==> config.mk <==
export PLATFORM = ihp-sg13g2
export DESIGN_NAME = obstacle_pool
export DESIGN_NICKNAME = d
export VERILOG_FILES = /design/src/rtl/rail_rush_pkg.sv /design/src/rtl/obstacle_slot.sv /design/src/rtl/obstacle_pool.sv
export SDC_FILE = /design/constraint.sdc
export NUM_CORES = 1
export LEC_CHECK = 0
export ABC_AREA = 1
export BUFFER_PORTS_ARGS = -buffer_cell sg13g2_buf_1
export CAP_MARGIN = 10
export CORE_MARGIN = 24
export CORE_UTILIZATION = 58
export DETAILED_ROUTE_END_ITERATION = 6
export PLACE_DENSITY = 0.79
export REMOVE_ABC_BUFFERS = 1
export SYNTH_ARGS = -nofsm -noshare
export SYNTH_HDL_FRONTEND = slang
export SYNTH_HIERARCHICAL = 1
export SYNTH_SLANG_ARGS = --single-unit
==> constraint.sdc <==
create_clock -name clock -period 2.21 [get_ports clock]
set_clock_uncertainty 0.1 [all_clocks]
set_input_delay 0.221 -clock clock [delete_from_list [all_inputs] [get_ports clock]]
set_output_delay 0.221 -clock clock [all_outputs]
set_load 0.05 [all_outputs]
==> src/rtl/rail_rush_pkg.sv <==
// Shared types and geometry for the Rail Rush obstacle pool:
// obstacle kinds, collision zone limits and per-kind sprite dimensions.
package rail_rush_pkg;

  typedef enum logic [1:0] {
    OBS_BARRIER = 2'd0,
    OBS_WIRE    = 2'd1,
    OBS_TRAIN   = 2'd2,
    OBS_COIN    = 2'd3
  } obs_type_t;

  localparam logic [9:0]  ZONE_Y_MIN    = 10'd440;
  localparam logic [9:0]  ZONE_Y_MAX    = 10'd490;
  localparam logic [9:0]  DEACT_Y       = 10'd620;
  localparam logic [11:0] HAZARD_HALF_W = 12'd40;
  localparam logic [11:0] COIN_HALF_W   = 12'd12;

  function automatic logic [11:0] obs_height(input obs_type_t t);
    case (t)
      OBS_BARRIER: return 12'd30;
      OBS_WIRE:    return 12'd15;
      OBS_TRAIN:   return 12'd100;
      default:     return 12'd20;
    endcase
  endfunction

  function automatic logic [11:0] obs_half_width(input obs_type_t t);
    return (t == OBS_COIN) ? COIN_HALF_W : HAZARD_HALF_W;
  endfunction

endpackage

==> src/rtl/obstacle_slot.sv <==
// One obstacle slot: position/kind registers, per-frame move, collision
// and dodge detection, and the pixel cover test used by the renderer.
module obstacle_slot
  import rail_rush_pkg::*;
#(
  parameter int NUM_LANES  = 3,
  parameter int LANE_W     = 2,
  parameter int LANE0_X    = 144,
  parameter int LANE_PITCH = 256,
  parameter int SPD_W      = 4
) (
  input  logic              clock,
  input  logic              reset,
  input  logic              i_clear,
  input  logic              i_update,
  input  logic              i_spawn,
  input  logic [LANE_W-1:0] i_spawn_lane,
  input  obs_type_t         i_spawn_type,
  input  logic [SPD_W-1:0]  i_speed,
  input  logic [LANE_W-1:0] i_player_lane,
  input  logic              i_jump_clear,
  input  logic              i_slide_clear,
  input  logic [9:0]        i_row,
  input  logic [9:0]        i_col,
  output logic              o_active,
  output logic [9:0]        o_y,
  output logic [LANE_W-1:0] o_lane,
  output obs_type_t         o_type,
  output logic              o_hit,
  output logic              o_coin,
  output logic              o_dodge,
  output logic              o_cover
);

  logic              r_active;
  logic              r_checked;
  logic [9:0]        r_y;
  logic [LANE_W-1:0] r_lane;
  obs_type_t         r_type;

  logic [9:0]  w_y_next;
  logic        w_expired;
  logic        w_in_zone;
  logic        w_hazard;
  logic        w_hit;
  logic        w_coin;
  logic        w_dodge;
  logic [11:0] w_cx;
  logic [11:0] w_hw;
  logic [11:0] w_h;
  logic [11:0] w_y12;

  // NOTE: every always_comb output gets a default first so no path can
  // leave a value unassigned and infer a latch.
  always_comb begin
    w_y_next  = r_y + 10'(i_speed);
    w_expired = (r_y >= DEACT_Y);
    w_hazard  = (r_type != OBS_COIN);
    w_in_zone = r_active && (r_y >= ZONE_Y_MIN) && (r_y <= ZONE_Y_MAX) &&
                (r_lane == i_player_lane);
    w_hit     = w_in_zone && w_hazard && !r_checked &&
                (((r_type == OBS_BARRIER) && !i_jump_clear) ||
                 ((r_type == OBS_WIRE) && !i_slide_clear) ||
                 (r_type == OBS_TRAIN));
    w_coin    = w_in_zone && (r_type == OBS_COIN);
    // A hazard that was hit this frame is marked instead of counting as dodged.
    w_dodge   = r_active && w_hazard && !r_checked && !w_hit &&
                (r_y <= ZONE_Y_MAX) && (w_y_next > ZONE_Y_MAX);
  end

  // NOTE: sequential state uses non-blocking assignments only, so every slot
  // sees pre-update values of its neighbours within the same edge.
  always_ff @(posedge clock or posedge reset) begin
    if (reset) begin
      r_active  <= 1'b0;
      r_checked <= 1'b0;
      r_y       <= '0;
      r_lane    <= '0;
      r_type    <= OBS_BARRIER;
    end else if (i_clear) begin
      r_active  <= 1'b0;
      r_checked <= 1'b0;
      r_y       <= '0;
    end else if (i_update) begin
      if (!r_active) begin
        if (i_spawn) begin
          r_active  <= 1'b1;
          r_checked <= 1'b0;
          r_y       <= '0;
          r_lane    <= i_spawn_lane;
          r_type    <= i_spawn_type;
        end
      end else if (w_expired || w_coin) begin
        r_active  <= 1'b0;
        r_checked <= 1'b0;
        r_y       <= '0;
      end else begin
        r_y <= w_y_next;
        if (w_hit) r_checked <= 1'b1;
      end
    end
  end

  // Extent is [cx-hw, cx+hw) x [y, y+h); compared as col+hw >= cx to avoid underflow.
  always_comb begin
    w_cx    = 12'(LANE0_X) + 12'(r_lane) * 12'(LANE_PITCH);
    w_hw    = obs_half_width(r_type);
    w_h     = obs_height(r_type);
    w_y12   = 12'(r_y);
    o_cover = r_active &&
              ((12'(i_col) + w_hw) >= w_cx) && (12'(i_col) < (w_cx + w_hw)) &&
              (12'(i_row) >= w_y12) && (12'(i_row) < (w_y12 + w_h));
  end

  assign o_active = r_active;
  assign o_y      = r_y;
  assign o_lane   = r_lane;
  assign o_type   = r_type;
  assign o_hit    = w_hit;
  assign o_coin   = w_coin;
  assign o_dodge  = w_dodge;

endmodule

==> src/rtl/obstacle_pool.sv <==
// Rail Rush obstacle pool: NUM_SLOTS slots, lowest-free-slot spawner with
// speed-scaled interval and per-lane gap, registered event pulses and count.
module obstacle_pool
  import rail_rush_pkg::*;
#(
  parameter int NUM_SLOTS     = 8,
  parameter int NUM_LANES     = 3,
  parameter int LANE0_X       = 144,
  parameter int LANE_PITCH    = 256,
  parameter int SPD_W         = 4,
  parameter int SPAWN_INIT    = 60,
  parameter int BASE_INTERVAL = 40,
  parameter int MIN_INTERVAL  = 16,
  parameter int MIN_GAP       = 120
) (
  input  logic                           clock,
  input  logic                           reset,
  input  logic                           frame_done,
  input  logic                           game_active,
  input  logic                           clear,
  input  logic [15:0]                    lfsr_val,
  input  logic [SPD_W-1:0]               speed,
  input  logic [$clog2(NUM_LANES)-1:0]   player_lane,
  input  logic                           jump_clear,
  input  logic                           slide_clear,
  input  logic [9:0]                     row,
  input  logic [9:0]                     col,
  output logic                           obstacle_pixel,
  output logic [1:0]                     obstacle_pixel_type,
  output logic                           hit,
  output logic                           coin_collected,
  output logic                           dodge,
  output logic [$clog2(NUM_SLOTS+1)-1:0] active_count
);

  localparam int LANE_W = $clog2(NUM_LANES);
  localparam int CNT_W  = $clog2(NUM_SLOTS + 1);

  logic                 w_update;
  logic [NUM_SLOTS-1:0] w_active;
  logic [NUM_SLOTS-1:0] w_hit;
  logic [NUM_SLOTS-1:0] w_coin;
  logic [NUM_SLOTS-1:0] w_dodge;
  logic [NUM_SLOTS-1:0] w_cover;
  logic [NUM_SLOTS-1:0] w_free_sel;
  logic [9:0]           w_y    [NUM_SLOTS];
  logic [LANE_W-1:0]    w_lane [NUM_SLOTS];
  obs_type_t            w_type [NUM_SLOTS];

  logic [LANE_W-1:0] w_spawn_lane;
  obs_type_t         w_spawn_type;
  logic [7:0]        w_sum;
  logic [7:0]        w_twice_speed;
  logic [7:0]        w_diff;
  logic [7:0]        w_interval;
  logic              w_found;
  logic              w_gap_block;
  logic              w_spawn_now;
  logic [CNT_W-1:0]  w_count;
  logic              w_unused_lfsr;

  logic [7:0]       r_spawn_timer;
  logic             r_hit;
  logic             r_coin;
  logic             r_dodge;
  logic [CNT_W-1:0] r_active_count;

  assign w_update      = frame_done && game_active && !clear;
  assign w_unused_lfsr = ^lfsr_val[15:10];

  always_comb begin
    w_spawn_lane = (int'(lfsr_val[1:0]) >= NUM_LANES) ? LANE_W'(NUM_LANES / 2)
                                                      : LANE_W'(lfsr_val[1:0]);
    w_spawn_type  = obs_type_t'(lfsr_val[3:2]);
    w_sum         = 8'(BASE_INTERVAL) + {2'b00, lfsr_val[9:4]};
    w_twice_speed = 8'({speed, 1'b0});
    w_diff        = (w_sum > w_twice_speed) ? (w_sum - w_twice_speed) : 8'd0;
    w_interval    = (w_diff > 8'(MIN_INTERVAL)) ? w_diff : 8'(MIN_INTERVAL);
  end

  // Free slot, gap and count all look at pre-update slot state.
  always_comb begin
    w_free_sel  = '0;
    w_found     = 1'b0;
    w_gap_block = 1'b0;
    w_count     = '0;
    for (int i = 0; i < NUM_SLOTS; i++) begin
      if (!w_active[i] && !w_found) begin
        w_free_sel[i] = 1'b1;
        w_found       = 1'b1;
      end
      if (w_active[i] && (w_lane[i] == w_spawn_lane) && (w_y[i] < 10'(MIN_GAP)))
        w_gap_block = 1'b1;
      w_count = w_count + CNT_W'(w_active[i]);
    end
    w_spawn_now = (r_spawn_timer == 8'd0) && w_found && !w_gap_block;
  end

  for (genvar g = 0; g < NUM_SLOTS; g++) begin : g_slot
    obstacle_slot #(
      .NUM_LANES (NUM_LANES),
      .LANE_W    (LANE_W),
      .LANE0_X   (LANE0_X),
      .LANE_PITCH(LANE_PITCH),
      .SPD_W     (SPD_W)
    ) u_slot (
      .clock        (clock),
      .reset        (reset),
      .i_clear      (clear),
      .i_update     (w_update),
      .i_spawn      (w_free_sel[g] && w_spawn_now),
      .i_spawn_lane (w_spawn_lane),
      .i_spawn_type (w_spawn_type),
      .i_speed      (speed),
      .i_player_lane(player_lane),
      .i_jump_clear (jump_clear),
      .i_slide_clear(slide_clear),
      .i_row        (row),
      .i_col        (col),
      .o_active     (w_active[g]),
      .o_y          (w_y[g]),
      .o_lane       (w_lane[g]),
      .o_type       (w_type[g]),
      .o_hit        (w_hit[g]),
      .o_coin       (w_coin[g]),
      .o_dodge      (w_dodge[g]),
      .o_cover      (w_cover[g])
    );
  end

  // A blocked spawn leaves the timer at zero so it retries next frame.
  always_ff @(posedge clock or posedge reset) begin
    if (reset) begin
      r_spawn_timer  <= 8'(SPAWN_INIT);
      r_hit          <= 1'b0;
      r_coin         <= 1'b0;
      r_dodge        <= 1'b0;
      r_active_count <= '0;
    end else if (clear) begin
      r_spawn_timer  <= 8'(SPAWN_INIT);
      r_hit          <= 1'b0;
      r_coin         <= 1'b0;
      r_dodge        <= 1'b0;
      r_active_count <= '0;
    end else begin
      if (w_update) begin
        if (r_spawn_timer != 8'd0) r_spawn_timer <= r_spawn_timer - 8'd1;
        else if (w_spawn_now)      r_spawn_timer <= w_interval;
      end
      r_hit          <= w_update && (|w_hit);
      r_coin         <= w_update && (|w_coin);
      r_dodge        <= w_update && (|w_dodge);
      r_active_count <= w_count;
    end
  end

  always_comb begin
    obstacle_pixel      = |w_cover;
    obstacle_pixel_type = 2'b00;
    for (int i = NUM_SLOTS - 1; i >= 0; i--) begin
      if (w_cover[i]) obstacle_pixel_type = w_type[i];
    end
  end

  assign hit            = r_hit;
  assign coin_collected = r_coin;
  assign dodge          = r_dodge;
  assign active_count   = r_active_count;

endmodule

==> results.py <==
metrics = {
    "placement": {
        "globalplace.congestion": 0.5296,
        "hpwl_um": 61030,
        "port_buffers": 50,
        "place_inst": 2991,
    },
    "detailed_routing": {
        "wl_per_cell_um": 25.58,
        "drt-pass1-iter-count": 5,
        "routed_via_density": 6.404,
        "drt_wl_total_um": 79500,
        "route.detailed.drc": 0,
        "vias": 19905,
        "drt_iter0_drc": 1880,
        "antenna_left": 0,
        "metal2Wirelength_um": 36250,
        "metal4_length_um": 11280,
        "metal3_length_um": 31820,
    },
    "timing": {
        "min_period_over_period_pct": 129.2,
        "timing.fmax_mhz": 350.2,
        "slew_headroom_pct": 81.11,
        "finalMaxSlewViolations": 0,
        "period_needed_ns": 2.856,
        "drv_fanout": 1,
        "rsz0062_at_grt": "yes",
        "setup_viol": 28,
        "setup_slack_ns": -0.6457,
        "hold_viol": 0,
        "tightest_slew_ns": 0.4735,
        "hold_ws_ns": 0.05203,
    },
    "floorplan": {
        "nWellTaps": 0,
        "fp.dieH_um": 265.5,
        "io_pins": 59,
        "rows": 56,
        "core_area_sq_um": 46030,
        "die-area_sq_um": 70510,
        "initial_core_util_pct": 59.63,
        "fp.dieW_um": 265.5,
    },
    "final_layout": {
        "nFillCells": 2150,
        "num_antenna_cells": 0,
        "multiInputGateArea_sq_um": 17910,
        "area_growth_pct": 23.97,
        "drive_gt1_share_pct": 14.06,
        "layout_common_cells": "547 x nand2_1, 437 x buf_1, 401 x inv_1, 206 x nand3_1, 181 x a21oi_1",
        "final_common_cell": "nand2_1",
        "final_nets": 3144,
        "final_cells": 3108,
        "register_area_sq_um": 7031,
    },
    "yosys": {
        "synth_comb_area_leader": "simple AND/OR/NAND/NOR gates",
        "synth_mux_area_share_pct": 0.5289,
        "synth-xor-area-share_pct": 6.347,
        "ys_ff_latch": 143,
        "synthFlopType": "dfrbpq_1",
        "synth_warnings": 11,
        "synthSimpleGateAreaFrac_pct": 38.26,
        "ys_types": 32,
        "postSynthCellCount": 2518,
        "syn_avg_cell_area_sq_um": 10.90,
        "synth_compound_gate_area_share_pct": 18.15,
        "ys_seq_area_share_pct": 25.53,
        "post_synth_instance_area_sq_um": 27450,
    },
    "clock_tree": {
        "cts.sinks": 143,
        "clock_path_buffers": 3,
        "clkSlewWorstSetupHoldPaths_ns": 0.02,
        "insertion_delay_ns": 0.39,
        "cts_tree": "done",
        "numCtsBuffers": 49,
        "htreeDepth": 5,
        "root_buffer": "buf_8",
    },
    "worst_hold_path": {
        "whs_path_depth": 4,
        "hold_class": "in2reg",
    },
    "power": {
        "leakagePower_uw": 0.9801,
        "clock_power_share_pct": 37.1,
        "p_int_uw": 6425,
        "swShare_pct": 25.54,
        "p_seq_share_pct": 42.8,
        "pwr-share-comb_pct": 20.1,
        "ir_worst_vdd_uv": 9637,
        "power.total_uw": 8631,
        "p_switching_uw": 2205,
        "p_per_area_nw_per_um2": 253.7,
    },
    "critical_path": {
        "worst-path-max-fanout": 5,
        "ff2ff_setup_slack_ns": -0.19,
        "crit_type": "reg2out",
        "crit_required_ns": 1.89,
        "end_kind": "output pin",
        "cp-start-kind": "flop",
        "worstPathArrival_ns": 2.53,
        "rr_worst_depth": 17,
    },
    "run_status": {
        "violations": "max-fanout violations, negative setup slack",
        "outcome": "complete, but fails checks",
    },
    "global_routing": {
        "gr-usage-all-layers_pct": 14.39,
        "grt_max_degree": 17,
        "grt_overflow": 0,
        "antenna_found_initial": 0,
        "grt_pass1_wl_um": 119800,
        "grt_pass1_vias": 18157,
    },
    "run": {
        "drv_cap": 0,
    },
}
[sequential cells by signal, summed over array words and instances, names as in the netlist]
signal,cells
hit,1
g_slot.u_slot/o_active,8
active_count,4
g_slot.u_slot/r_checked,8
g_slot.u_slot/o_y,80
g_slot.u_slot/o_lane,16
g_slot.u_slot/o_type,16
dodge,1
r_spawn_timer,8
coin_collected,1
[final timing paths]
kind                                             from                    endpoint
max in group asynchronous                       reset     g_slot[7].u_slot/o_y[9]
setup reg to reg              g_slot[7].u_slot/o_y[4]     g_slot[7].u_slot/o_y[6]
hold / removal                            game_active            r_spawn_timer[7]
min in group asynchronous                       reset  g_slot[2].u_slot/o_lane[1]
setup / recovery           g_slot[5].u_slot/o_type[1]      obstacle_pixel_type[0]
hold reg to reg            g_slot[6].u_slot/r_checked  g_slot[6].u_slot/r_checked
[area by class of cell]
cell class,count,share of cell area [%]
clock buffer,49,4.421
sequential,143,20.66
clock inverter,15,0.2400
inverter,420,7.178
multi-input combinational,1915,52.64
timing repair buffer,566,14.86
[cells by family after synthesis]
kind of cell           count (synthesis)
multiplexers                           8
AND/OR/NAND/NOR                     1281
XOR/XNOR                             120
buffers and inverters                460
AO/OA/AOI/OAI                        506
flip-flops                           143
[critical path: stages, from the launching register on]
cell      delay, ns
dfrbpq_2       0.22
inv_8          0.04
nand2_2        0.07
nand3_1        0.08
nand2_2        0.08
inv_1          0.05
nand3_1        0.14
buf_1          0.11
nand3_1        0.05
nand2_1        0.07
nand2_1        0.06
buf_1          0.08
nand3_1        0.10
nand2_2        0.07
nand2_2        0.06
a21oi_2        0.12
a21oi_2        0.06
a221oi_1       0.18
a21oi_2        0.07
o21ai_1        0.10
nand3_1        0.10
o21ai_1        0.11
buf_8          0.15
[routing by layer]
metal / vias to the layer above / part of all wire (%) / GRT usage [%]
Metal5: - / 0.18 / 0
Metal4: 23 / 14 / 2.296
Metal3: 1469 / 40 / 21.01
Metal2: 8926 / 46 / 36.07
Metal1: 9487 / - / -
[power by group through the flow]
stage / Sequential, uW / Combinational (uW) / Clock (uW)
after floorplan: 3750 / 895 / 0
after global placement: 3710 / 1510 / 0
after detailed placement: 3710 / 1580 / 0
after CTS: 3690 / 1610 / 3180
after global routing: 3700 / 1890 / 3310
final: 3690 / 1740 / 3200
[synth_stat cells (27+ instances only)]
cell type | n | area, sq um
nor2b_1 | 31 | 281.2
inv_1 | 396 | 2156
nor4_1 | 27 | 293.9
xor2_1 | 65 | 943.5
a21oi_1 | 205 | 1860
dfrbpq_1 | 143 | 7005
nand2b_1 | 44 | 399.2
nor2_1 | 194 | 1408
xnor2_1 | 55 | 798.3
nand2_2 | 49 | 533.4
a22oi_1 | 59 | 640.1
nand4_1 | 38 | 413.7
nand3_1 | 206 | 1869
nor3_1 | 45 | 408.2
o21ai_1 | 179 | 1624
a21o_1 | 31 | 393.7
nand2_1 | 600 | 4355
[metrics by stage]
stage	cell area [sq um]	setup TNS, ns	worst slack [ns]	utilization (%)
final	34030	-3.322	-0.6457	73.92
after global routing	34030	-11.79	-0.8315	73.92
after CTS	33130	-1.840	-0.5673	71.98
after detailed placement	31130	-3.808	-0.2325	67.63
after global placement	31130	-0.9859	-0.1993	67.63
after floorplan	26790	-4.025	-0.1567	-
[repair_timing]
item / in CTS / in global routing
endpoints found under the hold margin: 1 / 0
gates resized for setup: 59 / 150
setup buffers: 25 / 35
hold buffers: 1 / 0
pin swaps: 36 / 44
endpoints found under the setup margin: 57 / 126
No activity file was read; power rests on OpenSTA's default activity.
